[config.mk]
export PLATFORM = ihp-sg13g2
export DESIGN_NAME = rdma_unmap
export DESIGN_NICKNAME = d
export VERILOG_FILES = /design/src/rtl/rdma_pkg.sv /design/src/rtl/rdma_unmap_check.sv /design/src/rtl/rdma_unmap.sv
export SDC_FILE = /design/constraint.sdc
export NUM_CORES = 1
export LEC_CHECK = 0
export ABC_AREA = 1
export BUFFER_PORTS_ARGS = -buffer_cell sg13g2_buf_4
export CORE_AREA = 20 20 173 176
export CTS_CLUSTER_DIAMETER = 60
export DETAILED_ROUTE_END_ITERATION = 12
export DIE_AREA = 0 0 193 196
export PLACE_DENSITY = 0.85
export SLEW_MARGIN = 20
export SYNTH_ARGS = -nofsm -noshare
export SYNTH_HDL_FRONTEND = slang
export SYNTH_SLANG_ARGS = --single-unit
[constraint.sdc]
create_clock -name clk -period 4.1 [get_ports clk]
set_clock_uncertainty 0.15 [all_clocks]
set_input_delay 0.82 -clock clk [delete_from_list [all_inputs] [get_ports clk]]
set_output_delay 0.82 -clock clk [all_outputs]
set_load 0.03 [all_outputs]
[src/rtl/rdma_pkg.sv]
// Constants and types shared by the RDMA initiator-side remap and responder-side unmap.
// Changing the window or base here moves both sides together.
package rdma_pkg;

  localparam int          RDMA_ADDR_W      = 32;
  localparam logic [31:0] RDMA_REMOTE_BASE = 32'h8000_0000;
  localparam logic [31:0] RDMA_WINDOW      = 32'h8000_0000;
  localparam int          RDMA_PAGE_BYTES  = 4096;
  localparam int          RDMA_PAGE_W      = $clog2(RDMA_PAGE_BYTES);

  typedef enum logic [1:0] {
    ST_IDLE  = 2'd0,
    ST_HOLD  = 2'd1,
    ST_SPLIT = 2'd2
  } unmap_state_e;

endpackage

[src/rtl/rdma_unmap_check.sv]
// Combinational translate/validate stage: remote address to local offset, window check,
// and 4 KiB page-split lengths for one request.
module rdma_unmap_check
  import rdma_pkg::*;
#(
  parameter int                ADDR_W      = RDMA_ADDR_W,
  parameter int                LEN_W       = 16,
  parameter logic [ADDR_W-1:0] REMOTE_BASE = RDMA_REMOTE_BASE,
  parameter logic [ADDR_W-1:0] WINDOW      = RDMA_WINDOW
) (
  input  logic [ADDR_W-1:0] addr,
  input  logic [LEN_W-1:0]  len,
  output logic [ADDR_W-1:0] off,
  output logic              err,
  output logic              split,
  output logic [LEN_W-1:0]  len0,
  output logic [LEN_W-1:0]  len1
);

  localparam logic [ADDR_W:0] WIN_EXT = {1'b0, WINDOW};

  logic [ADDR_W:0]          off_ext;
  logic [ADDR_W:0]          end_ext;
  logic [RDMA_PAGE_W-1:0]   page_off;
  logic [LEN_W:0]           span;

  // Range checks are done one bit wider so off + len cannot wrap past the window.
  assign off      = addr - REMOTE_BASE;
  assign off_ext  = {1'b0, off};
  assign end_ext  = off_ext + (ADDR_W+1)'(len);
  assign err      = (len == '0) || (len > LEN_W'(RDMA_PAGE_BYTES)) ||
                    (off_ext >= WIN_EXT) || (end_ext > WIN_EXT);

  assign page_off = off[RDMA_PAGE_W-1:0];
  assign span     = (LEN_W+1)'(page_off) + (LEN_W+1)'(len);
  assign split    = !err && (span > (LEN_W+1)'(RDMA_PAGE_BYTES));
  assign len0     = LEN_W'(RDMA_PAGE_BYTES) - LEN_W'(page_off);
  assign len1     = len - len0;

endmodule

[src/rtl/rdma_unmap.sv]
// Responder-side RDMA address unmap: one registered response slot, page-split sequencing
// through a pending second-beat register, and a saturating rejected-request counter.
module rdma_unmap
  import rdma_pkg::*;
#(
  parameter int                ADDR_W      = RDMA_ADDR_W,
  parameter int                LEN_W       = 16,
  parameter int                TAG_W       = 4,
  parameter logic [ADDR_W-1:0] REMOTE_BASE = RDMA_REMOTE_BASE,
  parameter logic [ADDR_W-1:0] WINDOW      = RDMA_WINDOW
) (
  input  logic              clk,
  input  logic              rst_n,
  input  logic              req_valid,
  output logic              req_ready,
  input  logic [ADDR_W-1:0] req_addr,
  input  logic [LEN_W-1:0]  req_len,
  input  logic [TAG_W-1:0]  req_tag,
  output logic              resp_valid,
  input  logic              resp_ready,
  output logic [ADDR_W-1:0] resp_addr,
  output logic [LEN_W-1:0]  resp_len,
  output logic [TAG_W-1:0]  resp_tag,
  output logic              resp_err,
  output logic              resp_last,
  output logic [15:0]       err_count
);

  unmap_state_e      state, state_nxt;
  logic [ADDR_W-1:0] chk_off;
  logic              chk_err, chk_split;
  logic [LEN_W-1:0]  chk_len0, chk_len1;
  logic [ADDR_W-1:0] pend_addr;
  logic [LEN_W-1:0]  pend_len;
  logic              accept, consume, load_pend;

  rdma_unmap_check #(
    .ADDR_W      (ADDR_W),
    .LEN_W       (LEN_W),
    .REMOTE_BASE (REMOTE_BASE),
    .WINDOW      (WINDOW)
  ) u_check (
    .addr  (req_addr),
    .len   (req_len),
    .off   (chk_off),
    .err   (chk_err),
    .split (chk_split),
    .len0  (chk_len0),
    .len1  (chk_len1)
  );

  assign resp_valid = (state != ST_IDLE);
  // A presented beat 0 must hand over to beat 1, so SPLIT never frees the slot for a new request.
  assign req_ready  = rst_n && (!resp_valid || (resp_ready && state != ST_SPLIT));
  assign accept     = req_valid && req_ready;
  assign consume    = resp_valid && resp_ready;

  // NOTE: every variable driven here gets a default first, so no path can infer a latch.
  always_comb begin
    state_nxt = state;
    load_pend = 1'b0;
    case (state)
      ST_IDLE, ST_HOLD: begin
        if (accept)       state_nxt = chk_split ? ST_SPLIT : ST_HOLD;
        else if (consume) state_nxt = ST_IDLE;
      end
      ST_SPLIT: begin
        if (consume) begin
          state_nxt = ST_HOLD;
          load_pend = 1'b1;
        end
      end
      default: state_nxt = ST_IDLE;
    endcase
  end

  // NOTE: sequential state uses non-blocking assignments; reset is synchronous, sampled on clk.
  always_ff @(posedge clk) begin
    if (!rst_n) state <= ST_IDLE;
    else        state <= state_nxt;
  end

  always_ff @(posedge clk) begin
    if (!rst_n) begin
      resp_addr <= '0;
      resp_len  <= '0;
      resp_tag  <= '0;
      resp_err  <= 1'b0;
      resp_last <= 1'b0;
      err_count <= '0;
    end else begin
      if (accept) begin
        resp_addr <= chk_err ? '0 : chk_off;
        resp_len  <= chk_split ? chk_len0 : req_len;
        resp_tag  <= req_tag;
        resp_err  <= chk_err;
        resp_last <= !chk_split;
        if (chk_err && err_count != 16'hFFFF) err_count <= err_count + 16'd1;
      end else if (load_pend) begin
        resp_addr <= pend_addr;
        resp_len  <= pend_len;
        resp_err  <= 1'b0;
        resp_last <= 1'b1;
      end
    end
  end

  // NOTE: the pending beat is only ever read in SPLIT, which reset leaves, so it carries no reset.
  always_ff @(posedge clk) begin
    if (accept && chk_split) begin
      pend_addr <= chk_off + ADDR_W'(chk_len0);
      pend_len  <= chk_len1;
    end
  end

endmodule

==> impl_metrics.prom, run 1 <==
# TYPE chip_impl_metric gauge
chip_impl_info{name="result_of_the_run",value="finished, violations left"} 1
chip_impl_info{name="violated_checks",value="max-fanout violations"} 1
chip_impl_metric{name="critical_path_buf_inv_count",unit=""} 6
chip_impl_metric{name="cts-buffers-inserted",unit=""} 17
chip_impl_metric{name="clock_latency_reported_for_the_late_side_of_the_worst_skew_pair",unit="ns"} 0.30
chip_impl_metric{name="yosysWarnings",unit=""} 1
chip_impl_metric{name="power.net_switching",unit="W"} 0.000529
chip_impl_metric{name="yosys_register_bits",unit=""} 108
chip_impl_metric{name="detailroute.via_count",unit=""} 6824
chip_impl_metric{name="clk_pin_slew",unit="ns"} 0.03
chip_impl_metric{name="cp_data_required_time",unit="ns"} 4.11
chip_impl_metric{name="metal4_wirelength",unit="mm"} 1.26
chip_impl_metric{name="power_leakage",unit="nW"} 542
chip_impl_metric{name="final_net_count",unit=""} 1265
chip_impl_metric{name="final_cell_area",unit="mm²"} 0.0159
chip_impl_metric{name="core.rowCount",unit=""} 40
chip_impl_metric{name="maxCapViolations",unit=""} 0
chip_impl_info{name="tritoncts",value="built"} 1
chip_impl_metric{name="grt.overflow.total",unit=""} 0
chip_impl_metric{name="post_cts.repair.setup_buffers",unit=""} 0
chip_impl_info{name="worst_r2r_startpoint",value="err_count[0]$_SDFFE_PN0P_"} 1
chip_impl_info{name="cpMaxStageDelayCell",value="sg13g2_buf_1"} 1
chip_impl_metric{name="post_route_metal2_wirelength",unit="mm"} 14.5
chip_impl_metric{name="post_synthesis_instance_total",unit=""} 955
chip_impl_metric{name="post-route-util",unit="%"} 68.9
chip_impl_metric{name="die_span_x",unit="µm"} 193
chip_impl_metric{name="critical_path_peak_fanout",unit=""} 7
chip_impl_metric{name="top_level_ports",unit=""} 128
chip_impl_info{name="grt_setup_unrepaired",value="false"} 1
chip_impl_info{name="setup.worst_path.end_class",value="register"} 1
chip_impl_metric{name="final_antenna_net_count",unit=""} 0
chip_impl_metric{name="drt-total-wl",unit="mm"} 27.7
chip_impl_info{name="critical_path.top_delay_family",value="simple AND/OR/NAND/NOR gates"} 1
chip_impl_info{name="start_kind",value="input pin"} 1
chip_impl_metric{name="remaining_drc_errors",unit=""} 0
chip_impl_metric{name="grt_start_max_net_pins",unit=""} 17
chip_impl_metric{name="power_per_cell_area",unit="mW/mm²"} 173
chip_impl_metric{name="syn_avg_cell_area",unit="µm²"} 13.2
chip_impl_metric{name="power.share.clock",unit="%"} 32.5
chip_impl_metric{name="timing.critical_path.slowest_cell_delay",unit="ns"} 0.20
chip_impl_metric{name="finalWorstPathRequiredPeriod",unit="ns"} 3.55
chip_impl_metric{name="pre_cts_ws",unit="ns"} 0.320
chip_impl_metric{name="tapCellCount",unit=""} 0
chip_impl_metric{name="slew_violations",unit=""} 0
chip_impl_metric{name="hpwl",unit="mm"} 22.3
chip_impl_info{name="criticalPathCategory",value="in -> reg"} 1
chip_impl_metric{name="drt_pass1_iterations",unit=""} 5
chip_impl_metric{name="netlist-cell-type-count",unit=""} 34
chip_impl_metric{name="finalSetupViolCount",unit=""} 0
chip_impl_metric{name="postLayoutSetupSlackWorst",unit="ns"} 0.546
chip_impl_metric{name="internal_power",unit="W"} 0.00222
chip_impl_info{name="hp-start",value="pend_len[13]$_DFFE_PP_"} 1
chip_impl_metric{name="buffer_levels_on_the_longest_clock_path",unit=""} 2
chip_impl_metric{name="diodes",unit=""} 0
chip_impl_metric{name="share_comb_of_total_power",unit="%"} 12.0
chip_impl_metric{name="grt_pass1_wl",unit="mm"} 43.5
chip_impl_metric{name="clock-sinks",unit=""} 108
chip_impl_info{name="cts-root-buf",value="sg13g2_buf_8"} 1
chip_impl_metric{name="dpl_cell_area",unit="mm²"} 0.0151
chip_impl_metric{name="critical_path_arrival",unit="ns"} 3.57
chip_impl_metric{name="grtUsageTotal",unit="%"} 9.87
chip_impl_metric{name="initial_utilization",unit="%"} 54.8
chip_impl_info{name="hold_class",value="reg -> reg"} 1
chip_impl_metric{name="cts_repair_resize_count",unit=""} 0
chip_impl_metric{name="hold_viol_final",unit=""} 0
chip_impl_metric{name="coreArea",unit="mm²"} 0.0231
chip_impl_metric{name="maxSlewHeadroom",unit="%"} 86.0
chip_impl_metric{name="relative_area_change_from_synthesis_to_final_layout",unit="%"} 25.7
chip_impl_metric{name="floorplan.die.height",unit="µm"} 196
chip_impl_metric{name="drive_gt1_share",unit="%"} 14.6
chip_impl_metric{name="route.metal3.wl",unit="mm"} 11.9
chip_impl_info{name="critical_path.most_common_cell",value="sg13g2_nor2_1"} 1
chip_impl_metric{name="timing.setup.tns",unit="ns"} 0
chip_impl_metric{name="synth.cell_area",unit="mm²"} 0.0127
chip_impl_metric{name="drt-wirelength-per-cell",unit="µm"} 22.9
chip_impl_metric{name="worst_pin_slew",unit="ns"} 0.352
chip_impl_info{name="worstSetupStartpoint",value="req_addr[1]"} 1
chip_impl_metric{name="floorplan.die_area",unit="mm²"} 0.0378
chip_impl_metric{name="cts-hold-fix-buffers",unit=""} 0
chip_impl_metric{name="period_share",unit="%"} 86.7
chip_impl_metric{name="drtIter0Drc",unit=""} 348
chip_impl_metric{name="gp_congestion",unit=""} 0.508
chip_impl_metric{name="grt_pass1_vias",unit=""} 6763
chip_impl_metric{name="power.share.sequential",unit="%"} 55.6
chip_impl_metric{name="sw_frac_of_total",unit="%"} 19.2
chip_impl_metric{name="synth_sequential_area_ratio",unit="%"} 41.8
chip_impl_metric{name="detail_route.vias_per_cell",unit=""} 5.64
chip_impl_metric{name="fin_hold_ws",unit="ns"} 0.127
chip_impl_metric{name="max_clock_freq",unit="MHz"} 281
chip_impl_metric{name="place.port_buffers",unit=""} 127
chip_impl_metric{name="power.ir.vdd_worst",unit="mV"} 13.6
chip_impl_metric{name="cts_h_tree_depth",unit=""} 4
chip_impl_metric{name="grt_antenna_before_repair",unit=""} 0
chip_impl_metric{name="drv_fanout",unit=""} 1
kinds of logic after synthesis:
group	after synthesis	share of synthesized area, %
other	1	0.0574
buffers and inverters	165	9.28
flip-flops	108	41.8
AND/OR/NAND/NOR	438	28.6
XOR/XNOR	40	4.59
multiplexers	9	1.29
AO/OA/AOI/OAI	194	14.4
through the flow:
stage	std cells	total power [W]
after detailed placement	1190	0.00187
after global routing	1211	0.00284
final	1211	0.00275
after global placement	1190	0.00186
after floorplan	1062	0.00174
after CTS	1211	0.00276
cells in the final DEF, fill, tap and decap left out, types with 18 or more instances in the layout:
cell / n
sg13g2_a21oi_1: 83
sg13g2_nand2_1: 171
sg13g2_nor2b_1: 26
sg13g2_dfrbpq_1: 108
sg13g2_buf_4: 128
sg13g2_nor2_1: 104
sg13g2_nand3_1: 34
sg13g2_xnor2_1: 34
sg13g2_tiehi: 108
sg13g2_inv_1: 107
sg13g2_nor3_1: 18
sg13g2_nand4_1: 33
sg13g2_buf_1: 56
sg13g2_o21ai_1: 99
flip-flops by register name, summed over array words and instances (netlist names):
signal and flops:
pend_len 16, resp_addr 32, pend_addr 20, resp_last 1
err_count 16, resp_err 1, state 2, resp_tag 4
resp_len 16
final timing paths:
path	end	slack (ns)	depth (start not counted)
setup reg to reg	err_count[7]$_SDFFE_PN0P_	1.37	20
hold / removal	pend_len[13]$_DFFE_PP_	0.13	2
setup / recovery	resp_addr[13]$_SDFFE_PN0P_	0.55	26
hold reg to reg	pend_len[13]$_DFFE_PP_	0.13	2
worst register-to-register path, stage by stage (launching register included):
cell,delay [ns]
sg13g2_dfrbpq_1,0.20
sg13g2_nand2_1,0.10
sg13g2_nor2b_1,0.12
sg13g2_nand2_1,0.08
sg13g2_nor2_1,0.13
sg13g2_nand2_1,0.13
sg13g2_nor2b_1,0.16
sg13g2_nand2_1,0.11
sg13g2_nor2_1,0.10
sg13g2_nand2_1,0.06
sg13g2_inv_1,0.07
sg13g2_nand2_1,0.11
sg13g2_nor2b_1,0.12
sg13g2_nand2_1,0.14
sg13g2_nor2b_1,0.14
sg13g2_nand3_1,0.14
sg13g2_nor2b_1,0.19
sg13g2_buf_2,0.15
sg13g2_nand2b_1,0.08
sg13g2_nand2_1,0.06
sg13g2_nor2_1,0.06
layer usage:
layer | part of all wire (%) | track usage (%) | vias up
Metal5 | 0.040 | 0 | -
Metal4 | 4.6 | 0.0581 | 2
Metal3 | 43 | 15.4 | 224
Metal2 | 52 | 25.0 | 3012
Metal1 | - | - | 3586
power by group through the flow:
stage	logic [W]	registers, W	clock network (W)
after CTS	0.000327	0.00153	0.000906
final	0.000329	0.00153	0.000894
after global routing	0.000365	0.00153	0.000942
after detailed placement	0.000324	0.00154	0
after floorplan	0.000184	0.00156	0
after global placement	0.000318	0.00154	0
synthesized netlist by cell type:
master	count	area share, %
sg13g2_nand2_1	171	9.8
sg13g2_dfrbpq_1	108	42
sg13g2_nor2_1	104	6.0
sg13g2_inv_1	103	4.4
sg13g2_o21ai_1	99	7.1
sg13g2_a21oi_1	83	6.0
sg13g2_buf_1	42	2.4
sg13g2_nand3_1	34	2.4
sg13g2_xnor2_1	34	3.9
sg13g2_nand4_1	33	2.8
sg13g2_nor2b_1	26	1.9
sg13g2_nor3_1	18	1.3
sg13g2_nand2b_1	17	1.2
sg13g2_nor2_2	12	1.0
sg13g2_mux2_1	9	1.3
sg13g2_buf_8	8	1.5
sg13g2_buf_2	6	0.43
sg13g2_xor2_1	6	0.69
sg13g2_nand2_2	5	0.43
sg13g2_nand3b_1	5	0.50
sg13g2_a21oi_2	4	0.46
sg13g2_a221oi_1	4	0.46
sg13g2_a21o_1	3	0.30
sg13g2_buf_4	3	0.34
sg13g2_inv_2	3	0.17
sg13g2_nor4_1	3	0.26
sg13g2_and2_1	2	0.14
sg13g2_and3_1	2	0.20
sg13g2_nand2b_2	2	0.23
sg13g2_nor2b_2	2	0.20
sg13g2_a22oi_1	1	0.086
sg13g2_nor3_2	1	0.13
sg13g2_or2_1	1	0.072
sg13g2_tiehi	1	0.057
layout make-up:
| class | instances | area [µm²] |
|---|---|---|
| Fill cell | 1176 | 7180 |
| Multi-Input combinational cell | 681 | 6180 |
| Sequential cell | 108 | 5290 |
| Timing Repair Buffer | 187 | 2290 |
| Tie cell | 108 | 784 |
| Clock buffer | 17 | 749 |
| Inverter | 106 | 582 |
| Clock inverter | 4 | 21.8 |
Note: power is estimated with default switching activity, not from simulation.
==> run 2: changes to the inputs <==
--- a/config.mk
+++ b/config.mk
@@ -7,11 +7,11 @@
 export LEC_CHECK = 0
 export ABC_AREA = 1
 export BUFFER_PORTS_ARGS = -buffer_cell sg13g2_buf_4
-export CORE_AREA = 20 20 173 176
+export CORE_AREA = 20 20 246 249
 export CTS_CLUSTER_DIAMETER = 60
 export DETAILED_ROUTE_END_ITERATION = 12
-export DIE_AREA = 0 0 193 196
-export PLACE_DENSITY = 0.85
+export DIE_AREA = 0 0 266 269
+export PLACE_DENSITY = 0.47
 export SLEW_MARGIN = 20
 export SYNTH_ARGS = -nofsm -noshare
 export SYNTH_HDL_FRONTEND = slang
==> run 2 against run 1 <==
Effect of this change: the run still ends with max-fanout violations unresolved; sequential power is essentially flat; global-route usage shrank 3.8 points; critical path depth grew 1; setup slack gained 0.069 ns; register-to-register slack gained 0.07 ns; final cell count grew 0.25%; clock-buffer cell count is the same; cell area grew 0.23%; die area grew 89%; critical path type unchanged; critical endpoint is now pend_addr[24]$_DFFE_PP_.
==> impl_metrics.prom, run 2 (synthesis results as in run 1) <==
# TYPE chip_impl_metric gauge
chip_impl_metric{name="top_level_ports",unit=""} 128
chip_impl_metric{name="cts-buffers-inserted",unit=""} 17
chip_impl_metric{name="grtUsageTotal",unit="%"} 6.03
chip_impl_metric{name="max_clock_freq",unit="MHz"} 287
chip_impl_info{name="tritoncts",value="built"} 1
chip_impl_metric{name="initial_utilization",unit="%"} 25.1
chip_impl_metric{name="drt-total-wl",unit="mm"} 32.4
chip_impl_info{name="register_ranked_first_by_flip_flop_count",value="resp_addr"} 1
chip_impl_metric{name="grt_start_max_net_pins",unit=""} 17
chip_impl_info{name="critical_path.top_delay_family",value="simple AND/OR/NAND/NOR gates"} 1
chip_impl_metric{name="hold_viol_final",unit=""} 0
chip_impl_metric{name="clock_latency_reported_for_the_late_side_of_the_worst_skew_pair",unit="ns"} 0.30
chip_impl_metric{name="final_net_count",unit=""} 1268
chip_impl_metric{name="fill_cells",unit=""} 3419
chip_impl_info{name="start_kind",value="input pin"} 1
chip_impl_metric{name="coreArea",unit="mm²"} 0.0503
chip_impl_metric{name="detail_route.vias_per_cell",unit=""} 5.46
chip_impl_info{name="critical_path.most_common_cell",value="sg13g2_nor2_1"} 1
chip_impl_metric{name="critical_path_arrival",unit="ns"} 3.52
chip_impl_info{name="cts-root-buf",value="sg13g2_buf_8"} 1
chip_impl_metric{name="timing.critical_path.slowest_cell_delay",unit="ns"} 0.19
chip_impl_metric{name="drtIter0Drc",unit=""} 236
chip_impl_metric{name="relative_area_change_from_synthesis_to_final_layout",unit="%"} 26.0
chip_impl_info{name="final_cell_mix",value="171 x sg13g2_nand2_1, 128 x sg13g2_buf_4, 108 x sg13g2_dfrbpq_1, 108 x sg13g2_tiehi, 107 x sg13g2_inv_1"} 1
chip_impl_metric{name="total_power",unit="W"} 0.00279
chip_impl_metric{name="place.port_buffers",unit=""} 127
chip_impl_info{name="setup.worst_path.end_class",value="register"} 1
chip_impl_metric{name="hpwl",unit="mm"} 26.6
chip_impl_metric{name="power_per_cell_area",unit="mW/mm²"} 175
chip_impl_metric{name="largest_reg_flops",unit=""} 32
chip_impl_metric{name="cts-hold-fix-buffers",unit=""} 0
chip_impl_metric{name="grt_pass1_vias",unit=""} 6918
chip_impl_metric{name="power.share.clock",unit="%"} 33.1
chip_impl_metric{name="rrSetupSlack",unit="ns"} 1.44
chip_impl_metric{name="cts_repair_resize_count",unit=""} 0
chip_impl_metric{name="tapCellCount",unit=""} 0
chip_impl_info{name="largestRegisters",value="resp_addr x32, pend_addr x20"} 1
chip_impl_metric{name="detailroute.via_count",unit=""} 6633
chip_impl_metric{name="timing.setup.tns",unit="ns"} 0
chip_impl_metric{name="post_cts.repair.setup_buffers",unit=""} 0
chip_impl_info{name="grt_setup_unrepaired",value="false"} 1
chip_impl_metric{name="remaining_drc_errors",unit=""} 0
chip_impl_info{name="hold_class",value="reg -> reg"} 1
chip_impl_metric{name="die_span_x",unit="µm"} 266
chip_impl_metric{name="grt_antenna_before_repair",unit=""} 0
chip_impl_metric{name="critical_path_buf_inv_count",unit=""} 5
chip_impl_metric{name="finalWorstPathRequiredPeriod",unit="ns"} 3.48
chip_impl_metric{name="power.share.sequential",unit="%"} 54.9
chip_impl_metric{name="maxSlewHeadroom",unit="%"} 85.7
chip_impl_metric{name="critical_path_peak_fanout",unit=""} 8
chip_impl_metric{name="buffer_levels_on_the_longest_clock_path",unit=""} 2
chip_impl_metric{name="drt_pass1_iterations",unit=""} 5
chip_impl_metric{name="core.rowCount",unit=""} 59
chip_impl_metric{name="period_share",unit="%"} 85.0
chip_impl_metric{name="grt.overflow.total",unit=""} 0
chip_impl_metric{name="cts_h_tree_depth",unit=""} 4
chip_impl_metric{name="sw_frac_of_total",unit="%"} 20.1
chip_impl_metric{name="grt_pass1_wl",unit="mm"} 48.4
chip_impl_metric{name="diodes",unit=""} 0
chip_impl_info{name="result_of_the_run",value="finished, violations left"} 1
chip_impl_metric{name="drive_gt1_share",unit="%"} 14.6
chip_impl_metric{name="power.ir.vdd_worst",unit="mV"} 5.03
chip_impl_metric{name="finalSetupViolCount",unit=""} 0
chip_impl_metric{name="drv_fanout",unit=""} 1
chip_impl_metric{name="share_comb_of_total_power",unit="%"} 12.0
chip_impl_metric{name="floorplan.die.height",unit="µm"} 269
chip_impl_info{name="layout.cells.most_common",value="sg13g2_nand2_1"} 1
chip_impl_metric{name="clock-sinks",unit=""} 108
chip_impl_metric{name="cp_data_required_time",unit="ns"} 4.13
chip_impl_metric{name="worst_pin_slew",unit="ns"} 0.360
chip_impl_metric{name="power_leakage",unit="nW"} 2210
chip_impl_info{name="cpMaxStageDelayCell",value="sg13g2_xnor2_1"} 1
chip_impl_metric{name="clk_pin_slew",unit="ns"} 0.03
chip_impl_metric{name="gp_congestion",unit=""} 0.502
chip_impl_metric{name="floorplan.die_area",unit="mm²"} 0.0716
chip_impl_metric{name="internal_power",unit="W"} 0.00222
chip_impl_metric{name="final_antenna_net_count",unit=""} 0
chip_impl_metric{name="power.net_switching",unit="W"} 0.000560
chip_impl_metric{name="drt-wirelength-per-cell",unit="µm"} 26.7
chip_impl_metric{name="slew_violations",unit=""} 0
chip_impl_info{name="criticalPathCategory",value="in -> reg"} 1
chip_impl_metric{name="maxCapViolations",unit=""} 0
chip_impl_info{name="violated_checks",value="max-fanout violations"} 1
## run 2: area by class of cell
class	count	area [µm²]	area share [%]
Clock inverter	4	21.8	0.137
Inverter	106	582	3.65
Multi-Input combinational cell	681	6180	38.8
Sequential cell	108	5290	33.2
Tie cell	108	784	4.92
Timing Repair Buffer	190	2330	14.6
Clock buffer	17	749	4.70
## run 2: power by group through the flow
stage               clock, W  sequential (W)  combinational, W
finish              0.000924         0.00153          0.000334
global route        0.000995         0.00153          0.000375
CTS                 0.000957         0.00153          0.000339
detailed placement         0         0.00154          0.000337
global placement           0         0.00154          0.000338
floorplan                  0         0.00156          0.000184
## run 2: final timing paths
path                               endpoint  cells after the start                       from
setup reg to reg  err_count[3]$_SDFFE_PN0P_                     20  err_count[0]$_SDFFE_PN0P_
hold / removal       pend_len[12]$_DFFE_PP_                      1     pend_len[12]$_DFFE_PP_
hold reg to reg      pend_len[12]$_DFFE_PP_                      1     pend_len[12]$_DFFE_PP_
setup / recovery    pend_addr[24]$_DFFE_PP_                     27                req_addr[1]
## run 2: worst register-to-register path: cells and delay by family, from the launching register on
| kind | cells | stage delay, ns |
|---|---|---|
| simple gates | 18 | 1.93 |
| buf+inv | 2 | 0.25 |
| flops | 1 | 0.21 |
## run 2: per-layer routing
| metal | vias up | routed length (µm) | GRT usage, % |
|---|---|---|---|
| Metal2 | 2965 | 16700 | 14.0 |
| Metal5 | - | 0 | 0 |
| Metal3 | 76 | 15300 | 10.4 |
| Metal4 | 0 | 439 | 0 |
| Metal1 | 3592 | - | - |
## run 2: metrics by stage
step	area [µm²]	util, %	instances	worst slack [ns]	hold WS, ns
floorplan	13400	-	1062	0.789	0.103
global placement	15200	30.1	1193	0.295	0.117
detailed placement	15200	30.1	1193	0.288	0.119
CTS	15900	31.7	1214	0.616	0.129
global route	15900	31.7	1214	0.250	0.139
finish	15900	31.7	1214	0.615	0.128
